$ cat config.mk
export PLATFORM = ihp-sg13g2
export DESIGN_NAME = core_sequencer
export DESIGN_NICKNAME = d
export VERILOG_FILES = /design/src/rtl/core_sequencer.sv
export SDC_FILE = /design/constraint.sdc
export NUM_CORES = 1
export LEC_CHECK = 0
export BUFFER_PORTS_ARGS = -buffer_cell sg13g2_buf_1
export CAP_MARGIN = 15
export CORE_MARGIN = 20
export CORE_UTILIZATION = 46
export DETAILED_ROUTE_END_ITERATION = 12
export GPL_ROUTABILITY_DRIVEN = 0
export MAX_ROUTING_LAYER = Metal4
export PLACE_DENSITY = 0.86
export SKIP_CTS_REPAIR_TIMING = 1
export SLEW_MARGIN = 40
export SYNTH_ARGS = -nofsm -noshare
export SYNTH_HDL_FRONTEND = slang
export SYNTH_SLANG_ARGS = --single-unit
$ cat constraint.sdc
create_clock -name clk -period 1.7 [get_ports clk]
set_input_delay 0.51 -clock clk [delete_from_list [all_inputs] [get_ports clk]]
set_output_delay 0.51 -clock clk [all_outputs]
set_load 0.03 [all_outputs]
$ cat src/rtl/core_sequencer.sv
// Multi-cycle instruction sequencer: fetch/decode/execute/mem/writeback control
// around an external ALU, with memory-ack timeouts and a sticky halt state.
module core_sequencer #(
    parameter int          DATA_WIDTH = 32,
    parameter int unsigned RESET_PC   = 0,
    parameter int          TIMEOUT    = 16
) (
    input  logic                  clk,
    input  logic                  rst,
    input  logic                  run,
    output logic                  imem_req,
    output logic [DATA_WIDTH-1:0] imem_addr,
    input  logic                  imem_ack,
    input  logic [31:0]           imem_rdata,
    output logic [31:0]           ir,
    output logic [DATA_WIDTH-1:0] pc,
    input  logic [DATA_WIDTH-1:0] alu_pc_next,
    input  logic                  alu_rf_we,
    input  logic                  alu_ram_we,
    output logic                  dmem_req,
    input  logic                  dmem_ack,
    output logic                  ram_we,
    output logic                  rf_we,
    output logic [2:0]            state,
    output logic                  halted,
    output logic [2:0]            cause,
    output logic [DATA_WIDTH-1:0] instret
);

    typedef enum logic [2:0] {
        S_IDLE      = 3'd0,
        S_FETCH     = 3'd1,
        S_DECODE    = 3'd2,
        S_EXECUTE   = 3'd3,
        S_MEM       = 3'd4,
        S_WRITEBACK = 3'd5,
        S_HALT      = 3'd6
    } state_t;

    localparam int WAIT_W = (TIMEOUT > 1) ? $clog2(TIMEOUT + 1) : 1;
    localparam logic [WAIT_W-1:0] WAIT_LAST = WAIT_W'(TIMEOUT - 1);

    localparam logic [6:0] OP_RTYPE  = 7'b0110011;
    localparam logic [6:0] OP_ITYPE  = 7'b0010011;
    localparam logic [6:0] OP_BRANCH = 7'b1100011;
    localparam logic [6:0] OP_LOAD   = 7'b0000011;
    localparam logic [6:0] OP_STORE  = 7'b0100011;
    localparam logic [6:0] OP_LUI    = 7'b0110111;
    localparam logic [6:0] OP_AUIPC  = 7'b0010111;
    localparam logic [6:0] OP_JAL    = 7'b1101111;
    localparam logic [6:0] OP_JALR   = 7'b1100111;
    localparam logic [6:0] OP_SYSTEM = 7'b1110011;

    localparam logic [2:0] CAUSE_NONE     = 3'd0;
    localparam logic [2:0] CAUSE_ILLEGAL  = 3'd1;
    localparam logic [2:0] CAUSE_ECALL    = 3'd2;
    localparam logic [2:0] CAUSE_TIMEOUT  = 3'd3;
    localparam logic [2:0] CAUSE_MISALIGN = 3'd4;

    state_t                state_q, state_d;
    logic [DATA_WIDTH-1:0] pc_q, pc_d;
    logic [31:0]           ir_q, ir_d;
    logic [DATA_WIDTH-1:0] instret_q, instret_d;
    logic [2:0]            cause_q, cause_d;
    logic                  halted_q, halted_d;
    logic [WAIT_W-1:0]     wait_q, wait_d;

    logic [6:0] opcode;
    logic       target_aligned;
    logic       op_executable;

    assign opcode         = ir_q[6:0];
    assign target_aligned = (alu_pc_next[1:0] == 2'b00);

    always_comb begin
        case (opcode)
            OP_RTYPE, OP_ITYPE, OP_BRANCH, OP_LOAD, OP_STORE,
            OP_LUI, OP_AUIPC, OP_JAL, OP_JALR: op_executable = 1'b1;
            default:                           op_executable = 1'b0;
        endcase
    end

    always_comb begin
        state_d   = state_q;
        pc_d      = pc_q;
        ir_d      = ir_q;
        instret_d = instret_q;
        cause_d   = cause_q;
        wait_d    = wait_q;

        case (state_q)
            S_IDLE: begin
                if (run) begin
                    state_d = S_FETCH;
                    wait_d  = '0;
                end
            end
            S_FETCH: begin
                // An ack in the final allowed cycle still wins over the timeout.
                if (imem_ack) begin
                    ir_d    = imem_rdata;
                    state_d = S_DECODE;
                end else if (wait_q == WAIT_LAST) begin
                    state_d = S_HALT;
                    cause_d = CAUSE_TIMEOUT;
                end else begin
                    wait_d = wait_q + 1'b1;
                end
            end
            S_DECODE: begin
                if (op_executable) begin
                    state_d = S_EXECUTE;
                end else if (opcode == OP_SYSTEM) begin
                    state_d = S_HALT;
                    cause_d = CAUSE_ECALL;
                end else begin
                    state_d = S_HALT;
                    cause_d = CAUSE_ILLEGAL;
                end
            end
            S_EXECUTE: begin
                if (opcode == OP_LOAD || opcode == OP_STORE) begin
                    state_d = S_MEM;
                    wait_d  = '0;
                end else begin
                    state_d = S_WRITEBACK;
                end
            end
            S_MEM: begin
                if (dmem_ack) begin
                    state_d = S_WRITEBACK;
                end else if (wait_q == WAIT_LAST) begin
                    state_d = S_HALT;
                    cause_d = CAUSE_TIMEOUT;
                end else begin
                    wait_d = wait_q + 1'b1;
                end
            end
            S_WRITEBACK: begin
                // A misaligned target retires nothing: pc and instret stay put.
                if (!target_aligned) begin
                    state_d = S_HALT;
                    cause_d = CAUSE_MISALIGN;
                end else begin
                    pc_d      = alu_pc_next;
                    instret_d = instret_q + 1'b1;
                    state_d   = run ? S_FETCH : S_IDLE;
                    wait_d    = '0;
                end
            end
            S_HALT: begin
                state_d = S_HALT;
            end
            default: begin
                state_d = S_IDLE;
                cause_d = CAUSE_NONE;
            end
        endcase

        halted_d = (state_d == S_HALT);
    end

    always_ff @(posedge clk) begin
        if (rst) begin
            state_q   <= S_IDLE;
            pc_q      <= DATA_WIDTH'(RESET_PC);
            ir_q      <= '0;
            instret_q <= '0;
            cause_q   <= CAUSE_NONE;
            halted_q  <= 1'b0;
            wait_q    <= '0;
        end else begin
            state_q   <= state_d;
            pc_q      <= pc_d;
            ir_q      <= ir_d;
            instret_q <= instret_d;
            cause_q   <= cause_d;
            halted_q  <= halted_d;
            wait_q    <= wait_d;
        end
    end

    // Strobes decode the registered state; rst forces them low in the same cycle.
    assign imem_req = !rst && (state_q == S_FETCH);
    assign dmem_req = !rst && (state_q == S_MEM);
    assign ram_we   = !rst && (state_q == S_MEM) && alu_ram_we && (opcode == OP_STORE);
    assign rf_we    = !rst && (state_q == S_WRITEBACK) && target_aligned && alu_rf_we
                      && (opcode != OP_BRANCH) && (opcode != OP_STORE);

    assign imem_addr = pc_q;
    assign pc        = pc_q;
    assign ir        = ir_q;
    assign instret   = instret_q;
    assign state     = state_q;
    assign cause     = cause_q;
    assign halted    = halted_q;

endmodule
==> metrics.cfg, run 1 <==
[yosys]
ys_ff_latch=108
synth_top_area_frac=0.542
yosysUniqueCellTypes=34
synth_area_leader_cell=dfrbpq_1
syn_inst=602
syn_area_um2=9770
synth.most_common_cell=nand2_1
synth_seq_area_share=0.542
yosys_warnings=1
ys_top_cells_by_area=dfrbpq_1 (54%), nand2_1 (10%), a21oi_1 (7.2%), buf_1 (4.5%), xor2_1 (3.4%)
ys.flop_type=dfrbpq_1
synthTopCellsByCount=nand2_1 (140), dfrbpq_1 (108), a21oi_1 (78), buf_1 (60), nor2_1 (42)
syn_avg_cell_area_um2=16.2

[worst_setup_path]
critPathKind=reg -> out
slowest_delay_ps=210
end_kind=primary output
r2r-end=instret[26]
slowest_stage=dfrbpq_1
worstPathMaxFanout=5
crit_chain=or2_1 -> nor3_1 -> and4_1 -> buf_2
worstRegToRegCells=7
reg2reg_from=instret[15]
rrSetupSlack_ps=230
arrival_ps=1130
critPathRequiredTime_ps=1190
critPathTopFamily=simple AND/OR/NAND/NOR gates
critical_path_buf_inv_count=1
critPathLaunchType=register

[clock_network]
cts_buffers=17
clkTransAtPathRegs_ps=30
cts_sinks=108
insertion_delay_ps=300
cts_tree=built
clock_path_buffers=2
htreeDepth=4
root_buffer=buf_8

[floorplan]
rows=37
coreArea_um2=20300
num_tap_cells=0
fp.dieH_um=186
start_util=0.480
io_pins=210
die_x_um=186
dieArea_um2=34500

[global_routing]
grtUsagemetal4=0
antenna_found_initial=0
overflow=0
grt_pass1_wl_mm=33.3
top_usage_layer=Metal2
metal2_usage=0.221
use_metal3=0.130
grt_pass1_vias=4806
grtUsageTotal=0.118
grt_max_degree=17

[sta]
worst_pin_slew_ps=295
finalHoldViolations=0
setup_viol=0
fin_tns_setup_ps=0
fin_hold_ws_ps=286
rsz0062_at_grt=true
max_freq_mhz=608
post-route-period-util=0.967
fin_crit_ps=1640
drv_fanout=1
slew_violations=0
clock_skew_ps=6.82
relSlewSlack=0.882

[run_status]
status=complete, but fails checks
violations=max-fanout violations

[route]
routed_via_density=5.18
postRouteAntennaNets=0
first_pass_iters=4
post_drt_wl_per_cell_um=23.6
drt-initial-drc-count=230
drcViolationCount=0
routed_wl_mm=21.8
dr_total_vias=4796

[final_layout]
drive_gt1_frac=0.0389
nNetsFinal=994
n_antenna_cell=0
postLayoutCoreUtil=0.621
area_delta_synth_final_pct=29.4
n_fill_cell=1109
stdcell_count=925

[power]
p_leak_nw=534
ir_worst_vdd_mv=6.13
p_per_area_nw_per_um2=481

[hold_path]
hp-class=reg -> reg
whs_path_depth=1
hp-start=imem_addr[0]
min_to=imem_addr[0]

[placement]
hpwlAfterDp_mm=18.2
placed_cells=904
port_buffers=209

[job]
maxCapViolCount=0

## how the worst max path moves through the flow
stage | to | slack (ps) | startpoint | cells after the start
floorplan | rf_we | -90 | alu_pc_next[0] | 5
global placement | instret[19] | -60 | alu_pc_next[0] | 8
detailed placement | instret[19] | -80 | alu_pc_next[0] | 8
CTS | rf_we | -40 | state[2] | 5
global route | rf_we | -10 | state[0] | 5
finish | ram_we | 60 | ir[3] | 4
## cell families after synthesis
family,synth area share
AO/OA/AOI/OAI,0.0932
XOR/XNOR,0.0431
buffers and inverters,0.0726
flip-flops,0.542
multiplexers,0.00371
other,0.000743
AND/OR/NAND/NOR,0.245
## metrics by stage
stage	total power, mW	worst slack, ps	area [µm²]
finish	6.08	56.4	12600
global route	6.25	-13.4	12600
global placement	3.97	-57.6	11900
CTS	6.12	-43.5	12600
floorplan	3.86	-94.1	10600
detailed placement	3.98	-77.7	11900
## cell type report
class                      count  area (µm²)  area share
sequential                   108        5290       0.419
multi-input combinational    413        3790       0.300
timing repair buffer         269        1970       0.156
inverter                       6        34.5     0.00273
clock inverter                 4        21.8     0.00172
tie                          108         784      0.0620
clock buffer                  17         749      0.0593
## cells in the final DEF (no fill, tap or decap), types with 5 or more instances in the layout
cell,count
buf_1,260
nand2_1,139
dfrbpq_1,108
tiehi,108
a21oi_1,77
nor2_1,42
xor2_1,23
o21ai_1,18
nand3_1,16
buf_16,16
nand4_1,12
nand2b_1,11
nor3_1,10
and4_1,10
and2_1,10
inv_1,9
buf_2,8
nor2b_1,7
xnor2_1,6
or2_1,5
## state kept, by name (all words and copies together) (netlist names)
signal	count
state	3
ir	32
wait_q	5
cause	3
imem_addr	32
instret	32
halted	1
## routing by layer
layer,part of all wire,wire (µm),up-vias
Metal1,-,-,2590
Metal2,0.54,11800,2116
Metal3,0.44,9520,90
Metal4,0.021,467,0
Metal5,0,0,-
## power by group
group / total (mW) / switching [mW] / internal [mW]
Sequential: 3.55 / 0.0298 / 3.52
Combinational: 0.406 / 0.276 / 0.130
Clock: 2.12 / 0.705 / 1.41
Total: 6.08 / 1.01 / 5.07
Power figures use the tool's default switching activity.
==> inputs of run 2 (changes only) <==
--- a/config.mk
+++ b/config.mk
@@ -13,6 +13,7 @@
 export GPL_ROUTABILITY_DRIVEN = 0
 export MAX_ROUTING_LAYER = Metal4
 export PLACE_DENSITY = 0.86
+export SETUP_SLACK_MARGIN = 0.1
 export SKIP_CTS_REPAIR_TIMING = 1
 export SLEW_MARGIN = 40
 export SYNTH_ARGS = -nofsm -noshare
==> run 2 against run 1 <==
Compared with the run above:
- the run still ends with max-fanout violations unresolved
- power up 1.7%
- register-to-register slack worse by 30 ps
- sequential share of layout area fell by 0.57 points
- non-clock buffer count rose by 8
- critical path type is now in -> out
- clock skew increased by 7.9 ps
- combinational power up 1%
- first-iteration DRC count decreased by 28%
- largest power group unchanged
- flip-flop and latch count did not move
- global-route usage is 0.18 points lower
- highest routed layer unchanged
- critical path depth increased by 1
==> metrics.cfg, run 2 (synthesis gave the netlist of run 1 again) <==
[final_layout]
area_delta_synth_final_pct=31.4
final_common_cell=buf_1
regArea_um2=5300  ; +0.17%
n_fill_cell=1101  ; -0.72%
final_cell_mix=buf_1 (276), nand2_1 (139), tiehi (108), dfrbpq_1 (103), a21oi_1 (77)
nNetsFinal=1002  ; +0.80%
n_antenna_cell=0  ; unchanged
multi_input_area_um2=3800  ; +0.24%
drive_gt1_frac=0.0487  ; +0.00981

[sta]
fin_tns_setup_ps=0  ; unchanged
clock_skew_ps=14.7  ; +7.85 ps
relSlewSlack=0.888  ; +0.00537
setup_slack_ps=27.1  ; -29.4 ps
finalHoldViolations=0  ; unchanged
rsz0062_at_grt=true
slew_violations=0  ; unchanged
fin_crit_ps=1670  ; +29.4 ps
worst_pin_slew_ps=282  ; -13.5 ps
setup_viol=0  ; unchanged
post-route-period-util=0.984  ; +0.0173
drv_fanout=1  ; unchanged
max_freq_mhz=598  ; -1.8%

[floorplan]
fp.dieH_um=186  ; unchanged
rows=37  ; unchanged
start_util=0.480  ; unchanged
coreArea_um2=20300  ; unchanged
die_x_um=186  ; unchanged
io_pins=210  ; unchanged
num_tap_cells=0  ; unchanged
dieArea_um2=34500  ; unchanged

[global_routing]
antenna_found_initial=0  ; unchanged
grt_pass1_vias=4856  ; +1.0%
grt_pass1_wl_mm=32.8  ; -1.7%
grtUsageTotal=0.116  ; -0.00183
overflow=0  ; unchanged
grt_max_degree=17  ; unchanged

[route]
dr_total_vias=4733  ; -1.3%
routed_wl_mm=21.9  ; +0.23%
routed_via_density=5.01  ; -3.3%
post_drt_wl_per_cell_um=23.2  ; -1.8%
postRouteAntennaNets=0  ; unchanged
first_pass_iters=4  ; unchanged
drcViolationCount=0  ; unchanged
drt-initial-drc-count=165  ; -28%

[worst_setup_path]
crit_chain=buf_2 -> nor4_2 -> nand3b_1 -> a21oi_2 -> buf_8
startpoint=alu_pc_next[1]
end_kind=primary output
reg2reg_from=state[0]
critPathRequiredTime_ps=1190  ; about the same
critical_path_buf_inv_count=2  ; +1
worstPathMaxFanout=2  ; -3
critPathTopFamily=simple AND/OR/NAND/NOR gates
critPathKind=in -> out
arrival_ps=1160  ; +30 ps
slowest_stage=nand3b_1
critPathLaunchType=primary input
slowest_delay_ps=180  ; -30 ps

[placement]
pre_cts_ws_ps=-69.1  ; +8.59 ps
hpwlAfterDp_mm=18.0  ; -1.3%
port_buffers=209  ; unchanged

[job]
maxCapViolCount=0  ; unchanged

[run_status]
status=complete, but fails checks
violations=max-fanout violations

[clock_network]
root_buffer=buf_8
cts_tree=built
htreeDepth=4  ; unchanged
cts_buffers=17  ; unchanged
insertion_delay_ps=300  ; about the same
clkTransAtPathRegs_ps=30  ; about the same
clock_path_buffers=2  ; unchanged
cts_sinks=108  ; unchanged

[power]
p_leak_nw=524  ; -1.9%
p_per_area_nw_per_um2=482  ; +0.14%
finalPower_mw=6.18  ; +1.7%
ir_worst_vdd_mv=5.58  ; -9.0%

[hold_path]
hp-start=imem_addr[0]
hp-class=reg -> reg

run 2: cell types whose count changed in the layout (fill, tap and decap cells not counted):
cell	before	now
nor3_1	10	9
buf_8	1	3
and4_1	10	9
buf_1	260	276
dfrbpq_1	108	103
buf_4	1	2
nor3_2	3	4
dfrbpq_2	0	5
and4_2	0	1
run 2: worst paths after layout:
check                               endpoint  slack (ps)  cells after the start
worst max register to register   instret[30]         200                      7
worst max-delay path                   rf_we          30                      5
worst min-delay path            imem_addr[0]         280                      1
worst min register to register  imem_addr[0]         280                      1
run 2: final cells by class:
cell class,count,share of cell area
flip-flops and latches,108,0.413
multi-input cells,413,0.296
repair buffers,277,0.161
clock buffers,28,0.0646
tie cells,108,0.0611
inverters,6,0.00269
clock inverters,4,0.00170
run 2: per-stage QoR:
| step | area, µm² | util | instances | hold slack (ps) |
|---|---|---|---|---|
| floorplan | 10600 | - | 709 | 278 |
| global placement | 11800 | 0.582 | 902 | 275 |
| detailed placement | 11800 | 0.582 | 902 | 279 |
| CTS | 12700 | 0.623 | 934 | 287 |
| global route | 12800 | 0.631 | 944 | 303 |
| finish | 12800 | 0.631 | 944 | 280 |
run 2: per-layer routing:
layer   GRT usage  wire [µm]  up-vias
Metal5          -          0        -
Metal1          -          -     2611
Metal4   0.000131        257        0
Metal3      0.135       9850       52
Metal2      0.208      11800     2070
run 2: power by group:
group / total, mW / switching [mW] / internal (mW)
logic: 0.411 / 0.278 / 0.133
registers: 3.55 / 0.0285 / 3.53
clock network: 2.22 / 0.730 / 1.49
total: 6.18 / 1.04 / 5.15
==> inputs of run 3 (changes only) <==
--- a/config.mk
+++ b/config.mk
@@ -12,7 +12,7 @@
 export DETAILED_ROUTE_END_ITERATION = 12
 export GPL_ROUTABILITY_DRIVEN = 0
 export MAX_ROUTING_LAYER = Metal4
-export PLACE_DENSITY = 0.86
+export PLACE_DENSITY_LB_ADDON = 0.25
 export SETUP_SLACK_MARGIN = 0.1
 export SKIP_CTS_REPAIR_TIMING = 1
 export SLEW_MARGIN = 40
==> run 3 against run 2 <==
Compared with the run above:
- hold slack gained 3.4 ps
- via count rose by 0.76%
- clock skew shrank 3.0 ps
- sequential share of layout area hardly changed
- the flow still finishes with violations (max-fanout violations)
- non-clock buffer count shrank 2
- largest cell class unchanged
- utilization about the same
- sequential power is essentially flat
==> metrics.cfg, run 3 (synthesis gave the netlist of run 1 again) <==
[clock_network]
insertion_delay_ps=300  ; about the same
root_buffer=buf_8
cts_tree=built
cts_sinks=108  ; unchanged
clock_path_buffers=2  ; unchanged
cts_buffers=17  ; unchanged
clkTransAtPathRegs_ps=30  ; about the same
htreeDepth=4  ; unchanged

[final_layout]
drive_gt1_frac=0.0531  ; +0.00435
multi_input_area_um2=3800  ; +0.14%
nNetsFinal=1000  ; -0.20%
area_delta_synth_final_pct=31.4  ; about the same
n_fill_cell=1067  ; -3.1%
regArea_um2=5300  ; about the same
final_common_cell=buf_1
n_antenna_cell=0  ; unchanged
final_cell_mix=buf_1 (273), nand2_1 (139), tiehi (108), dfrbpq_1 (102), a21oi_1 (77)

[worst_setup_path]
worstPathMaxFanout=5  ; +3
critPathLaunchType=register
rrSetupSlack_ps=180  ; -20 ps
critPathTopFamily=simple AND/OR/NAND/NOR gates
endpoint=ram_we
worst-path-stages=4  ; -1
reg2reg_from=state[2]
slowest_delay_ps=210  ; +30 ps
worstRegToRegCells=7  ; unchanged
end_kind=primary output
crit_chain=or2_1 -> nor3_2 -> and4_2 -> buf_4
critPathRequiredTime_ps=1190  ; about the same
startpoint=ir[3]
critPathKind=reg -> out
critical_path_buf_inv_count=1  ; -1
slowest_stage=and4_2
arrival_ps=1080  ; -80 ps
r2r-end=cause[2]

[hold_path]
hp-start=imem_addr[0]
hp-class=reg -> reg

[floorplan]
fp.dieH_um=186  ; unchanged
io_pins=210  ; unchanged
coreArea_um2=20300  ; unchanged
dieArea_um2=34500  ; unchanged
rows=37  ; unchanged
num_tap_cells=0  ; unchanged
start_util=0.480  ; unchanged
die_x_um=186  ; unchanged

[sta]
relSlewSlack=0.854  ; -0.0338
worst_pin_slew_ps=366  ; +84.7 ps
setup_viol=0  ; unchanged
max_freq_mhz=630  ; +5.4%
rsz0062_at_grt=true
finalHoldViolations=0  ; unchanged
fin_tns_setup_ps=0  ; unchanged
fin_hold_ws_ps=284  ; +3.43 ps
clock_skew_ps=11.6  ; -3.05 ps
post-route-period-util=0.934  ; -0.0500
slew_violations=0  ; unchanged
drv_fanout=1  ; unchanged
fin_crit_ps=1590  ; -85.0 ps

[route]
postRouteAntennaNets=0  ; unchanged
drcViolationCount=0  ; unchanged
drt-initial-drc-count=261  ; +58%
post_drt_wl_per_cell_um=23.4  ; +0.96%
first_pass_iters=6  ; +2
dr_total_vias=4769  ; +0.76%
routed_via_density=5.06  ; +0.97%
routed_wl_mm=22.1  ; +0.75%

[power]
p_leak_nw=531  ; +1.3%
ir_worst_vdd_mv=13.9  ; +150%
p_per_area_nw_per_um2=483  ; +0.32%

[placement]
hpwlAfterDp_mm=18.1  ; +0.63%
port_buffers=209  ; unchanged

[job]
maxCapViolCount=0  ; unchanged

[global_routing]
grtUsageTotal=0.117  ; +0.00112
grt_pass1_vias=4937  ; +1.7%
grt_max_degree=17  ; unchanged
grt_pass1_wl_mm=33.1  ; +0.99%
antenna_found_initial=0  ; unchanged
overflow=0  ; unchanged

[run_status]
status=complete, but fails checks
violations=max-fanout violations

## run 3: worst min path at each step
stage	cells past startpoint	slack [ps]	to
after CTS	1	290	imem_addr[1]
after detailed placement	1	280	imem_addr[1]
final	1	280	imem_addr[0]
after floorplan	2	280	wait_q[2]
after global placement	1	270	imem_addr[1]
after global routing	1	310	imem_addr[0]
## run 3: stage by stage
| step | power [mW] | setup slack, ps | utilization | cells | instance area, µm² |
|---|---|---|---|---|---|
| 2_1_floorplan | 3.86 | -28.7 | - | 709 | 10600 |
| 3_3_place_gp | 3.98 | 64.3 | 0.581 | 897 | 11800 |
| 3_5_place_dp | 3.99 | 34.4 | 0.581 | 897 | 11800 |
| 4_1_cts | 6.24 | -67.6 | 0.623 | 929 | 12700 |
| 5_1_grt | 6.39 | 35.0 | 0.631 | 942 | 12800 |
| 6_report | 6.20 | 112 | 0.631 | 942 | 12800 |
## run 3: cell type report
class,instances,area share
clock buffer,28,0.0646
tie,108,0.0610
sequential,108,0.413
inverter,6,0.00268
multi-input combinational,413,0.296
clock inverter,4,0.00170
timing repair buffer,275,0.161
## run 3: where the power goes
group          internal [mW]  switching, mW
clock                   1.49          0.736
combinational          0.140          0.284
sequential              3.53         0.0305
total                   5.15           1.05
## run 3: layer usage
layer | track usage | vias to the layer above | routed length [µm]
Metal1 | - | 2604 | -
Metal3 | 0.138 | 68 | 10300
Metal5 | - | - | 0
Metal2 | 0.209 | 2097 | 11400
Metal4 | 0 | 0 | 406
## run 3: worst register-to-register path, stage delays in order, from the launching register on
cell,delay (ps)
dfrbpq_2,200
buf_1,180
nand2b_1,170
nor2_1,80
a221oi_1,240
nand3b_1,270
or3_1,190
a21oi_1,80
